**src/rtl/prio_pkg.sv**
```systemverilog
// prio_pkg: shared state/mode encodings and index-wrap helper for the priority encoder.
package prio_pkg;
    typedef enum logic {
        EMPTY = 1'b0,
        HOLD  = 1'b1
    } state_t;
    localparam logic MODE_FIXED = 1'b0;
    localparam logic MODE_RR    = 1'b1;
    // Position reached after stepping k places below i, wrapping modulo w.
    function automatic int wrap_dec(input int i, input int k, input int w);
        return (i + w - k) % w;
    endfunction
endpackage

```
**src/rtl/prio_find_high.sv**
```systemverilog
// prio_find_high: highest-set-bit search starting at start, descending with wrap.
//   vec   - request vector
//   start - first position examined; search runs start..0 then WIDTH-1..start+1
//   idx   - first set position met (0 when none)
//   found - vec had at least one set bit
module prio_find_high
    import prio_pkg::*;
#(
    parameter int WIDTH = 8,
    localparam int IDXW = $clog2(WIDTH)
) (
    input  logic [WIDTH-1:0] vec,
    input  logic [IDXW-1:0]  start,
    output logic [IDXW-1:0]  idx,
    output logic             found
);
    // Walk from the farthest position toward start so the nearest hit is written last.
    always_comb begin
        idx   = '0;
        found = 1'b0;
        for (int k = WIDTH - 1; k >= 0; k--) begin
            if (vec[wrap_dec(int'(start), k, WIDTH)]) begin
                idx   = IDXW'(wrap_dec(int'(start), k, WIDTH));
                found = 1'b1;
            end
        end
    end
endmodule

```
**src/rtl/param_prio_encoder.sv**
```systemverilog
// param_prio_encoder: registered fixed/round-robin priority encoder with valid/ready output.
//   clk, rst   - clock, synchronous active-high reset
//   en         - enable; low flushes the held grant and blocks captures
//   mode       - MODE_FIXED (highest index wins) or MODE_RR (rotating start)
//   req        - request vector
//   out_ready  - consumer accepts the current grant
//   out_valid  - out_idx/grant hold a valid grant
//   out_idx    - binary index of the grant
//   grant      - one-hot grant, zero when out_valid is low
module param_prio_encoder
    import prio_pkg::*;
#(
    parameter int WIDTH = 8,
    localparam int IDXW = $clog2(WIDTH)
) (
    input  logic             clk,
    input  logic             rst,
    input  logic             en,
    input  logic             mode,
    input  logic [WIDTH-1:0] req,
    input  logic             out_ready,
    output logic             out_valid,
    output logic [IDXW-1:0]  out_idx,
    output logic [WIDTH-1:0] grant
);
    state_t           state, state_nxt;
    logic [IDXW-1:0]  ptr, ptr_nxt, idx_nxt, start, win;
    logic [WIDTH-1:0] grant_nxt;
    logic             found, capture;

    // Fixed priority is the same search anchored at the top index.
    assign start = (mode == MODE_RR) ? ptr : IDXW'(WIDTH - 1);

    prio_find_high #(.WIDTH(WIDTH)) u_find (
        .vec  (req),
        .start(start),
        .idx  (win),
        .found(found)
    );

    assign capture   = en && (state == EMPTY || out_ready);
    assign out_valid = (state == HOLD);

    always_comb begin
        state_nxt = state;
        idx_nxt   = out_idx;
        grant_nxt = grant;
        ptr_nxt   = ptr;
        if (!en) begin
            state_nxt = EMPTY;
            grant_nxt = '0;
        end else if (capture) begin
            state_nxt = found ? HOLD : EMPTY;
            idx_nxt   = found ? win : out_idx;
            grant_nxt = found ? WIDTH'(1) << win : '0;
            ptr_nxt   = !found ? ptr : (win == '0) ? IDXW'(WIDTH - 1) : win - 1'b1;
        end
    end

    always_ff @(posedge clk) begin
        if (rst) begin
            state   <= EMPTY;
            out_idx <= '0;
            grant   <= '0;
            ptr     <= IDXW'(WIDTH - 1);
        end else begin
            state   <= state_nxt;
            out_idx <= idx_nxt;
            grant   <= grant_nxt;
            ptr     <= ptr_nxt;
        end
    end
endmodule

```
**config.mk**
```make
export PLATFORM = asap7
export DESIGN_NAME = param_prio_encoder
export DESIGN_NICKNAME = d
export VERILOG_FILES = /design/src/rtl/prio_pkg.sv /design/src/rtl/prio_find_high.sv /design/src/rtl/param_prio_encoder.sv
export SDC_FILE = /design/constraint.sdc
export NUM_CORES = 1
export LEC_CHECK = 0
export BUFFER_PORTS_ARGS = -buffer_cell BUFx3_ASAP7_75t_R
export CAP_MARGIN = 0
export CORE_ASPECT_RATIO = 1.1
export CORE_UTILIZATION = 35
export CORNER = BC
export CTS_CLUSTER_DIAMETER = 5
export CTS_CLUSTER_SIZE = 8
export DETAILED_ROUTE_END_ITERATION = 7
export GPL_ROUTABILITY_DRIVEN = 0
export HOLD_SLACK_MARGIN = 2.0
export MAX_ROUTING_LAYER = M5
export PLACE_DENSITY_LB_ADDON = 0.08
export SYNTH_ARGS = -nofsm -noshare
export SYNTH_HDL_FRONTEND = slang
export SYNTH_SLANG_ARGS = --single-unit
```
**constraint.sdc**
```tcl
# times in ps, capacitances in fF
create_clock -name clk -period 270 [get_ports clk]
set_clock_uncertainty 5 [all_clocks]
set_input_delay 54 -clock clk [delete_from_list [all_inputs] [get_ports clk]]
set_output_delay 54 -clock clk [all_outputs]
set_load 2 [all_outputs]
```
; ---- Yosys cells after proc, flatten, opt, wreduce, memory -nomap -nowiden
; Index checks and enable logic that the tools add are counted.
[totals]
regBits = 15
input_bits = 13
output_inout_bits = 12
wordCells = 89
[classes]
addsub = 9
magnitude_cmp = 8
shifts = 1
n_mux = 44
n_bitwise = 10
reduce_logical = 13
[op_table]
columns = cell, count
row1 = subtractor 32 x 4 -> 32 bit (second input constant), 3
row2 = subtractor 32 x 3 -> 32 bit (second input constant), 2
row3 = less-than comparator 4 x 5 -> 1 bit (second input constant), 8
row4 = subtractor 32 x 2 -> 32 bit (second input constant), 1
row5 = 2-to-1 mux 3 bit, 10
row6 = 2-to-1 mux 1 bit, 25
row7 = binary-select mux 1 bit (select 3 bit), 8
row8 = OR reduction 3 bit, 8
row9 = 2-to-1 mux 8 bit, 1
row10 = left shift 1 x 3 -> 8 bit (first input constant), 1
row11 = AND 1 bit, 7
row12 = subtractor 5 x 3 -> 6 bit (second input constant), 1
row13 = adder 3 x 4 -> 5 bit (second input constant), 1
row14 = zero test 3 bit, 1
row15 = AND reduction 3 bit, 1
row16 = subtractor 3 x 1 -> 3 bit (second input constant), 1
row17 = inverter 1 bit, 2
row18 = OR reduction 2 bit, 1
row19 = AND 1 bit (first input constant), 1
row20 = logical AND 1 bit, 1
row21 = logical OR 1 bit, 1

; ---- Logic depth before layout (Yosys ltp)
; Gate-level depths: netlist of the first run.
[logic_depth]
depth_word = 18
mapped_depth = 11
depth_no_buf = 9

; ---- By module
; Synthesis of the first run repeated with hierarchy kept, for this count alone.
[hier_totals]
cells_unflattened = 209
area_unflattened_um2 = 23.940
[by_module_without_submodules]
columns = mod, n_inst, cells_per_inst, area_each_um2, seq_area_each_um2
row1 = prio_find_high, 1, 123, 13.355, 0.000
row2 = param_prio_encoder, 1, 86, 10.585, 4.374

; ---- Worst setup path after synthesis of the first run
; OpenSTA, ideal clock, no wires.
[synth_path]
path_type = register to register
start = register ptr[0]
end = register ptr[1]
setup_ps = 15.4
t_arrival_ps = 268.6
t_required_ps = 249.6
path_slack_ps = -19.0
path_stages_with_launch = 12
path_buffers = 2
synth_period_minus_slack_ps = 289.0
cell_sequence = DFFHQNx1 BUFx6f XOR2x2 AND2x4 OA211x2 BUFx6f AO32x1 AO32x1 OR3x1 AOI221x1 XNOR2x2 AOI21x1
[synth_between]
elab_chain_len = 16
word_cells_on_any_way = 53
cone_classes = add/sub: 9 / mux: 42 / reduce/logical: 2
[synth_rtl]
columns = item, line
row1 = "start, declared", param_prio_encoder.sv:27  ; logic [IDXW-1:0] ptr, ptr_nxt, idx_nxt, start, win;
row2 = "start signal, assigned", param_prio_encoder.sv:65  ; ptr <= IDXW'(WIDTH - 1);
row3 = "start signal, assigned", param_prio_encoder.sv:70  ; ptr <= ptr_nxt;
row4 = 2-to-1 mux 3 bit (*), param_prio_encoder.sv:32  ; assign start = (mode == MODE_RR) ? ptr : IDXW'(WIDTH - 1);
row5 = adder 3 x 4 -> 5 bit (*), prio_pkg.sv:11  ; return (i + w - k) % w;
row6 = "parallel branches: the longest is 14 deep, another holds subtractor 32 x 4 -> 32 bit", --
; Every way passes the cells marked *. The select of a mux whose other input is x is not followed.
; A chain may end at the register's enable or synchronous reset.

; ---- Worst setup path after layout of the first run
[layout_path]
start = register ptr[0]
end = register grant[6]
[layout_between]
elab_chain_len = 16
word_cells_on_any_way = 51
cone_classes = add/sub: 8 / shift: 1 / mux: 42
[layout_rtl]
columns = item, line
row1 = 2-to-1 mux 3 bit (*), param_prio_encoder.sv:32
row2 = adder 3 x 4 -> 5 bit (*), prio_pkg.sv:11
row3 = "parallel branches: the longest is 13 deep, another holds subtractor 32 x 4 -> 32 bit", --
row4 = 2-to-1 mux 8 bit (*), param_prio_encoder.sv:55  ; grant_nxt = found ? WIDTH'(1) << win : '0;
row5 = "end signal, assigned", param_prio_encoder.sv:69  ; grant <= grant_nxt;
row6 = "end, declared", param_prio_encoder.sv:24  ; output logic [WIDTH-1:0] grant
; Marks and branches as above.

==> results.toml, run 1 <==
[pwr]
p_per_area_nw_per_um2 = 22200
ir_worst_vdd_uv = 3520
p_leak_nw = 23.4

[worst_setup_path]
cp_max_fo = 12
arrival_ps = 309
startpoint_type = "register"
critPathCaptureType = "register"
worst-setup-path-type = "register to register"
required_ps = 290

[clock_tree]
ctsLongestPathBuffers = 2
cts-root-buf = "BUFx2"
clk_latency_ps = 32
cts_buffers = 3
clk_pin_slew_ps = 19
clock-sinks = 15
htree_levels = 1
cts_tree = "built"

[finish]
nets = 301
drive_above_1_share_pct = 57.8
final_core_util_pct = 49.8
fill_cells = 401
areaGrowthSynthToFinish_pct = 35.6
finalInstanceArea_um2 = 34.8
n_antenna_cell = 0

[yosys]
syn_inst = 209
avgSynthCellArea_um2 = 0.123
synth_nets = 222
yosysSeqAreaShare_pct = 17.0
synth.distinct_cells = 39
synth-seq-cells = 15
syn_area_um2 = 25.7
ys_warn_count = 1

[detailed_routing]
drt_iter0_drc = 59
first_pass_iters = 4
vias_per_cell = 6.43
wl_um = 586
ant_nets = 0
via_count = 2258
wl_per_cell_um = 1.67
drc = 0

[status]
outcome = "complete, but fails checks"
violations = "negative setup slack"

[job]
maxCapViolations = 0

[grt]
grt_pass1_vias = 2090
grt_use_m4_pct = 0.745
grt_max_degree = 15
grt_usage_pct = 8.68
grt-ovfl-total = 0
use_m2_pct = 14.0
grt_pass1_wl_um = 976
gr-usage-m3_pct = 15.4
grt_busiest_layer = "M3"

[worst_hold_path]
hold_path.class = "input pin to register"

[timing]
finalSetupViolCount = 14
grt_setup_unrepaired = "yes"
relSlewSlack_pct = 82.1
slew_violations = 0
hold_viol_final = 0
max_freq_mhz = 3460
period_share_pct = 107
worst_pin_slew_ps = 57.2
final.setup.worst_slack_ps = -18.8
post-route-min-period_ps = 289

[placed_design]
io_buffer_count = 24
hpwl_um = 511
placed_area_um2 = 34.1

[die]
core_um2 = 70.0
die_w_um = 10.2
die_h_um = 11.0
initial_core_util_pct = 36.7
rows = 32
pin_count = 25
die_area_um2 = 112
critical path, stage by stage, from the launching register on:
cell and delay (ps):
DFFHQNx1 44, BUFx6f 20, XOR2x2 31, BUFx3 15, NAND2x1 15, OA211x2 38
AO21x1 17, OR3x1 24, AOI221x1 29, AO32x1 24, AND2x2 15
stage by stage:
step | hold slack [ps] | worst slack (ps) | total power, W | TNS, ps | std cells
after floorplan | 30.2 | -13.4 | 0.000562 | -95.8 | 209
after global placement | 31.1 | -37.7 | 0.000717 | -466 | 345
after detailed placement | 31.9 | -40.2 | 0.000717 | -483 | 345
after CTS | 21.8 | -18.5 | 0.000766 | -203 | 349
after global routing | 21.8 | -29.2 | 0.000802 | -340 | 351
final | 22.4 | -18.8 | 0.000773 | -212 | 351
registers in the layout, summed over array words and instances, names as in the netlist:
name       count
out_idx        3
out_valid      1
ptr            3
grant          8
cell usage in the layout, fill, tap and decap left out, drive strengths merged, types with 4 or more instances in the layout:
| master | count |
|---|---|
| AND3 | 11 |
| NAND2 | 10 |
| OR3 | 5 |
| AOI22 | 4 |
| OA21 | 7 |
| AOI21 | 7 |
| OR4 | 7 |
| AO211 | 6 |
| AO32 | 9 |
| INV | 19 |
| AO21 | 23 |
| OA211 | 15 |
| NOR3 | 4 |
| BUF | 88 |
| DFFHQN | 15 |
| AO221 | 11 |
| OR2 | 5 |
| AND2 | 21 |
synthesized netlist by cell type:
master	number	area share, %
AND2x2	20	6.8
AND2x4	1	0.57
AND3x1	11	3.7
AND5x1	2	0.91
AO211x2	6	5.4
AO21x1	22	7.5
AO21x2	1	0.40
AO221x1	10	5.7
AO221x2	1	0.62
AO22x2	1	0.57
AO32x1	9	4.1
AOI211x1	3	2.0
AOI21x1	7	3.2
AOI221x1	2	1.6
AOI22x1	4	2.3
BUFx2	1	0.28
BUFx3	1	0.34
BUFx6f	5	2.8
BUFx8	3	2.0
DFFHQNx1	15	17
INVx1	18	3.1
INVx2	1	0.23
NAND2x1	9	3.1
NAND2x2	1	0.57
NOR2x1	3	1.0
NOR3x1	4	2.5
OA211x2	15	6.8
OA21x2	7	2.8
OA31x2	1	0.85
OAI21x1	2	0.91
OR2x2	3	1.0
OR2x4	2	0.91
OR3x1	4	1.4
OR3x2	1	0.40
OR4x1	3	1.2
OR4x2	4	1.8
OR5x1	1	0.45
XNOR2x2	3	1.9
XOR2x2	2	1.2
what timing repair did:
item / in CTS / in global routing
gates cloned: 0 / 0
pin swaps: 4 / 2
hold buffers: 0 / 0
resized for setup: 4 / 2
hold endpoints to repair: 0 / 0
setup endpoints to repair: 14 / 15
setup buffers: 0 / 2
routing by layer:
| metal | share of wire (%) | up-vias | routed length (um) |
|---|---|---|---|
| M5 | 1.5 | 0 | 9 |
| M6 | 0 | 0 | 0 |
| M2 | 40 | 1225 | 233 |
| M1 | - | 961 | - |
| M4 | 3.2 | 12 | 19 |
| M3 | 55 | 60 | 324 |
| M7 | 0 | - | 0 |
final timing paths:
| check | start | to | slack (ps) | cells past startpoint |
|---|---|---|---|---|
| worst min register to register | out_idx[0]$_SDFFE_PP0P_ | out_idx[0]$_SDFFE_PP0P_ | 32 | 1 |
| worst min-delay path | rst | out_idx[2]$_SDFFE_PP0P_ | 22 | 2 |
| worst max-delay path | ptr[0]$_SDFFE_PP1P_ | grant[6]$_SDFFE_PP0P_ | -19 | 10 |
| worst max register to register | ptr[0]$_SDFFE_PP1P_ | grant[6]$_SDFFE_PP0P_ | -19 | 10 |
where the power goes:
part | switching, W | internal, W
Sequential | 0.00000599 | 0.000104
Combinational | 0.000286 | 0.000330
Clock | 0.0000270 | 0.0000198
area by class of cell:
class                   instances  area, um2  share of cell area [%]
well taps                      64       1.87                    5.36
clock buffers                   4      0.292                   0.837
inverters                      19      0.846                    2.43
multi-input cells             165       19.6                    56.2
repair buffers                 84       7.87                    22.6
flip-flops and latches         15       4.37                    12.6
logic make-up (layout without fill, tap and decap cells):
kind of cell,count (synthesis),count (layout),share of synthesized area (%)
AOI/OAI and AO/OA,91,91,44.7
and+or+nand+nor,69,69,26.3
buffers and inverters,29,107,8.80
DFF,15,15,17.0
xor gates and xnor gates,5,5,3.12
Power figures use the tool's default switching activity.
==> run 2, diff against run 1 <==
Settings changed: ABC_AREA set to 1, CORE_MARGIN set to 1.2.
==> results.toml, run 2 <==
[status]
outcome = "complete, but fails checks"
violations = "negative setup slack"

[die]
rows = 34
initial_core_util_pct = 36.7
die_h_um = 11.9
pin_count = 25
die_area_um2 = 132
core_um2 = 78.8
die_w_um = 11.1

[finish]
fill_cells = 468
drive_above_1_share_pct = 42.2
finalInstanceArea_um2 = 41.4
nets = 388
areaGrowthSynthToFinish_pct = 43.1
layout_common_cells = "BUFx3 (87), INVx1 (51), NAND2x1 (41)"
largest_register_ffs = 8
largest_register = "grant"
final_core_util_pct = 52.5
top_regs = "grant x8, out_idx x3, ptr x3"
n_antenna_cell = 0
layout_commonest_cell = "BUFx3"
stdcell_count = 442

[worst_hold_path]
min_to = "out_idx[0]$_SDFFE_PP0P_"
min_path_cells = 2
holdCritStartpoint = "rst"
hold_path.class = "input pin to register"

[clock_tree]
clk_pin_slew_ps = 23
ctsLongestPathBuffers = 2
cts_tree = "built"
clk_latency_ps = 33
cts-root-buf = "BUFx2"
clock-sinks = 15
htree_levels = 1
cts_hold_buf = 0
cts_buffers = 3

[worst_setup_path]
r2r_end = "grant[0]$_SDFFE_PP0P_"
cp_max_fo = 4
worst_r2r_path_depth = 14
r2r_start = "ptr[1]$_SDFFE_PP1P_"
r2r_slack_ps = -13
worst-setup-path-type = "register to register"
startpoint_type = "register"
critPathCaptureType = "register"
required_ps = 285
startpoint = "ptr[1]$_SDFFE_PP1P_"
arrival_ps = 298

[timing]
hold_slack_ps = 21.3
slew_violations = 0
period_share_pct = 105
relSlewSlack_pct = 77.6
max_freq_mhz = 3530
worst_pin_slew_ps = 71.7
post-route-min-period_ps = 283
finalSetupViolCount = 13
final.setup.worst_slack_ps = -13.2
grt_setup_unrepaired = "yes"
hold_viol_final = 0

[yosys]
synth_nets = 292
ys_warn_count = 1
yosysSeqAreaShare_pct = 15.1
synth.top_cell.area_share_pct = 15.1
syn_area_um2 = 28.9
synthTopCellsByCount = "INVx1 (57), NAND2x1 (48), AOI21x1 (37), NOR2x1 (32), OAI21x1 (27)"
yosysMostFrequentCell = "INVx1"
synth.distinct_cells = 22
ys_async_sr_fraction_pct = 0
synth-seq-cells = 15
avgSynthCellArea_um2 = 0.104
synth.area.top_cells = "DFFHQNx1 (15%), AOI21x1 (15%), NAND2x1 (15%)"
syn_inst = 279
synth_ff_type = "DFFHQNx1"
synth_top_cell_by_area = "DFFHQNx1"

[detailed_routing]
wl_um = 594
wl_per_cell_um = 1.34
wl_m3_um = 296
drt_iter0_drc = 40
wl_m2_um = 265
via_count = 2398
ant_nets = 0
top_layer_used = "M5"
first_pass_iters = 2
vias_per_cell = 5.43
routed-wl-m4_um = 17
drc = 0

[pwr]
p_int_w = 0.000392
pwr-share-clk_pct = 9.5
seq_power_share_pct = 13.9
p_leak_nw = 28.1
p_sw_w = 0.000341
p_per_area_nw_per_um2 = 17700
p_sw_share_pct = 46.5
ir_worst_vdd_uv = 3160
comb_power_share_pct = 76.6

[placed_design]
place_ws_ps = -40.2
hpwl_um = 513
placed_area_um2 = 37.8
io_buffer_count = 24
post-place-cells = 423

[grt]
grt_max_degree = 12
grt_pass1_vias = 2334
grt-ovfl-total = 0
grt_pass1_wl_mm = 1.02
grt_usage_pct = 7.57

[job]
maxCapViolations = 0
-- run 2: cell count changes in the layout (fill, tap and decap cells not counted), sizes merged, moves of 15 or more --
cell   change
OA211     -15
OAI21     +25
NAND2     +40
INV       +41
AOI21     +30
NOR2      +30
-- run 2: power groups by stage --
stage | clock network [W] | logic [W] | registers [W]
global route | 0.0000730 | 0.000588 | 0.000103
floorplan | 0 | 0.000345 | 0.000106
global placement | 0 | 0.000496 | 0.000106
detailed placement | 0 | 0.000496 | 0.000106
CTS | 0.0000702 | 0.000529 | 0.000103
finish | 0.0000697 | 0.000562 | 0.000102
-- run 2: worst max path at each step --
stage,end,cells past startpoint
floorplan,ptr[2]$_SDFFE_PP1P_,16
global placement,ptr[1]$_SDFFE_PP1P_,16
detailed placement,grant[6]$_SDFFE_PP0P_,16
CTS,grant[3]$_SDFFE_PP0P_,14
global route,ptr[2]$_SDFFE_PP1P_,14
finish,grant[0]$_SDFFE_PP0P_,14
-- run 2: kinds of logic (layout without fill, tap and decap cells) --
group	count (synthesis)	after routing	synth area share, %
AND/OR/NAND/NOR	107	107	36.8
AO/OA/AOI/OAI	83	83	32.3
buffers and inverters	67	162	11.9
flip-flops	15	15	15.1
XOR/XNOR	7	7	3.88
-- run 2: critical path: stages, from the launching register on --
cell,delay [ps]
DFFHQNx1,44
NAND2x1,22
XOR2x2,35
BUFx6f,16
NAND2x1,8
AOI21x1,9
NOR2x1,14
AO21x1,23
NAND2x2,12
NAND2x2,8
NAND2x1,10
OAI21x1,16
AOI21x1,23
NAND2x1,11
AOI21x1,9
-- run 2: through the flow --
| stage | setup TNS (ps) | power, W |
|---|---|---|
| after floorplan | -580 | 0.000451 |
| after global placement | -538 | 0.000602 |
| after detailed placement | -545 | 0.000601 |
| after CTS | -169 | 0.000702 |
| after global routing | -285 | 0.000764 |
| final | -120 | 0.000734 |
-- run 2: what timing repair did --
action                                  CTS  global route
resized for setup                        20            18
pin swaps                                33            37
cloned                                    1             0
endpoints found under the setup margin   14            15
setup buffers                             6             9
-- run 2: layout make-up --
| type | instances | area [um2] | area share [%] |
|---|---|---|---|
| multi-input combinational | 197 | 22.5 | 54.4 |
| timing repair buffer | 98 | 9.21 | 22.3 |
| sequential | 15 | 4.37 | 10.6 |
| inverter | 60 | 2.83 | 6.84 |
| tap | 68 | 1.98 | 4.79 |
| clock buffer | 4 | 0.452 | 1.09 |
-- run 2: layer usage --
layer  track usage (%)  vias up
M1                   -     1055
M2                13.6     1271
M3                12.1       58
M4                1.15       14
M5                1.03        0
M6                   -        0
M7                   -        -
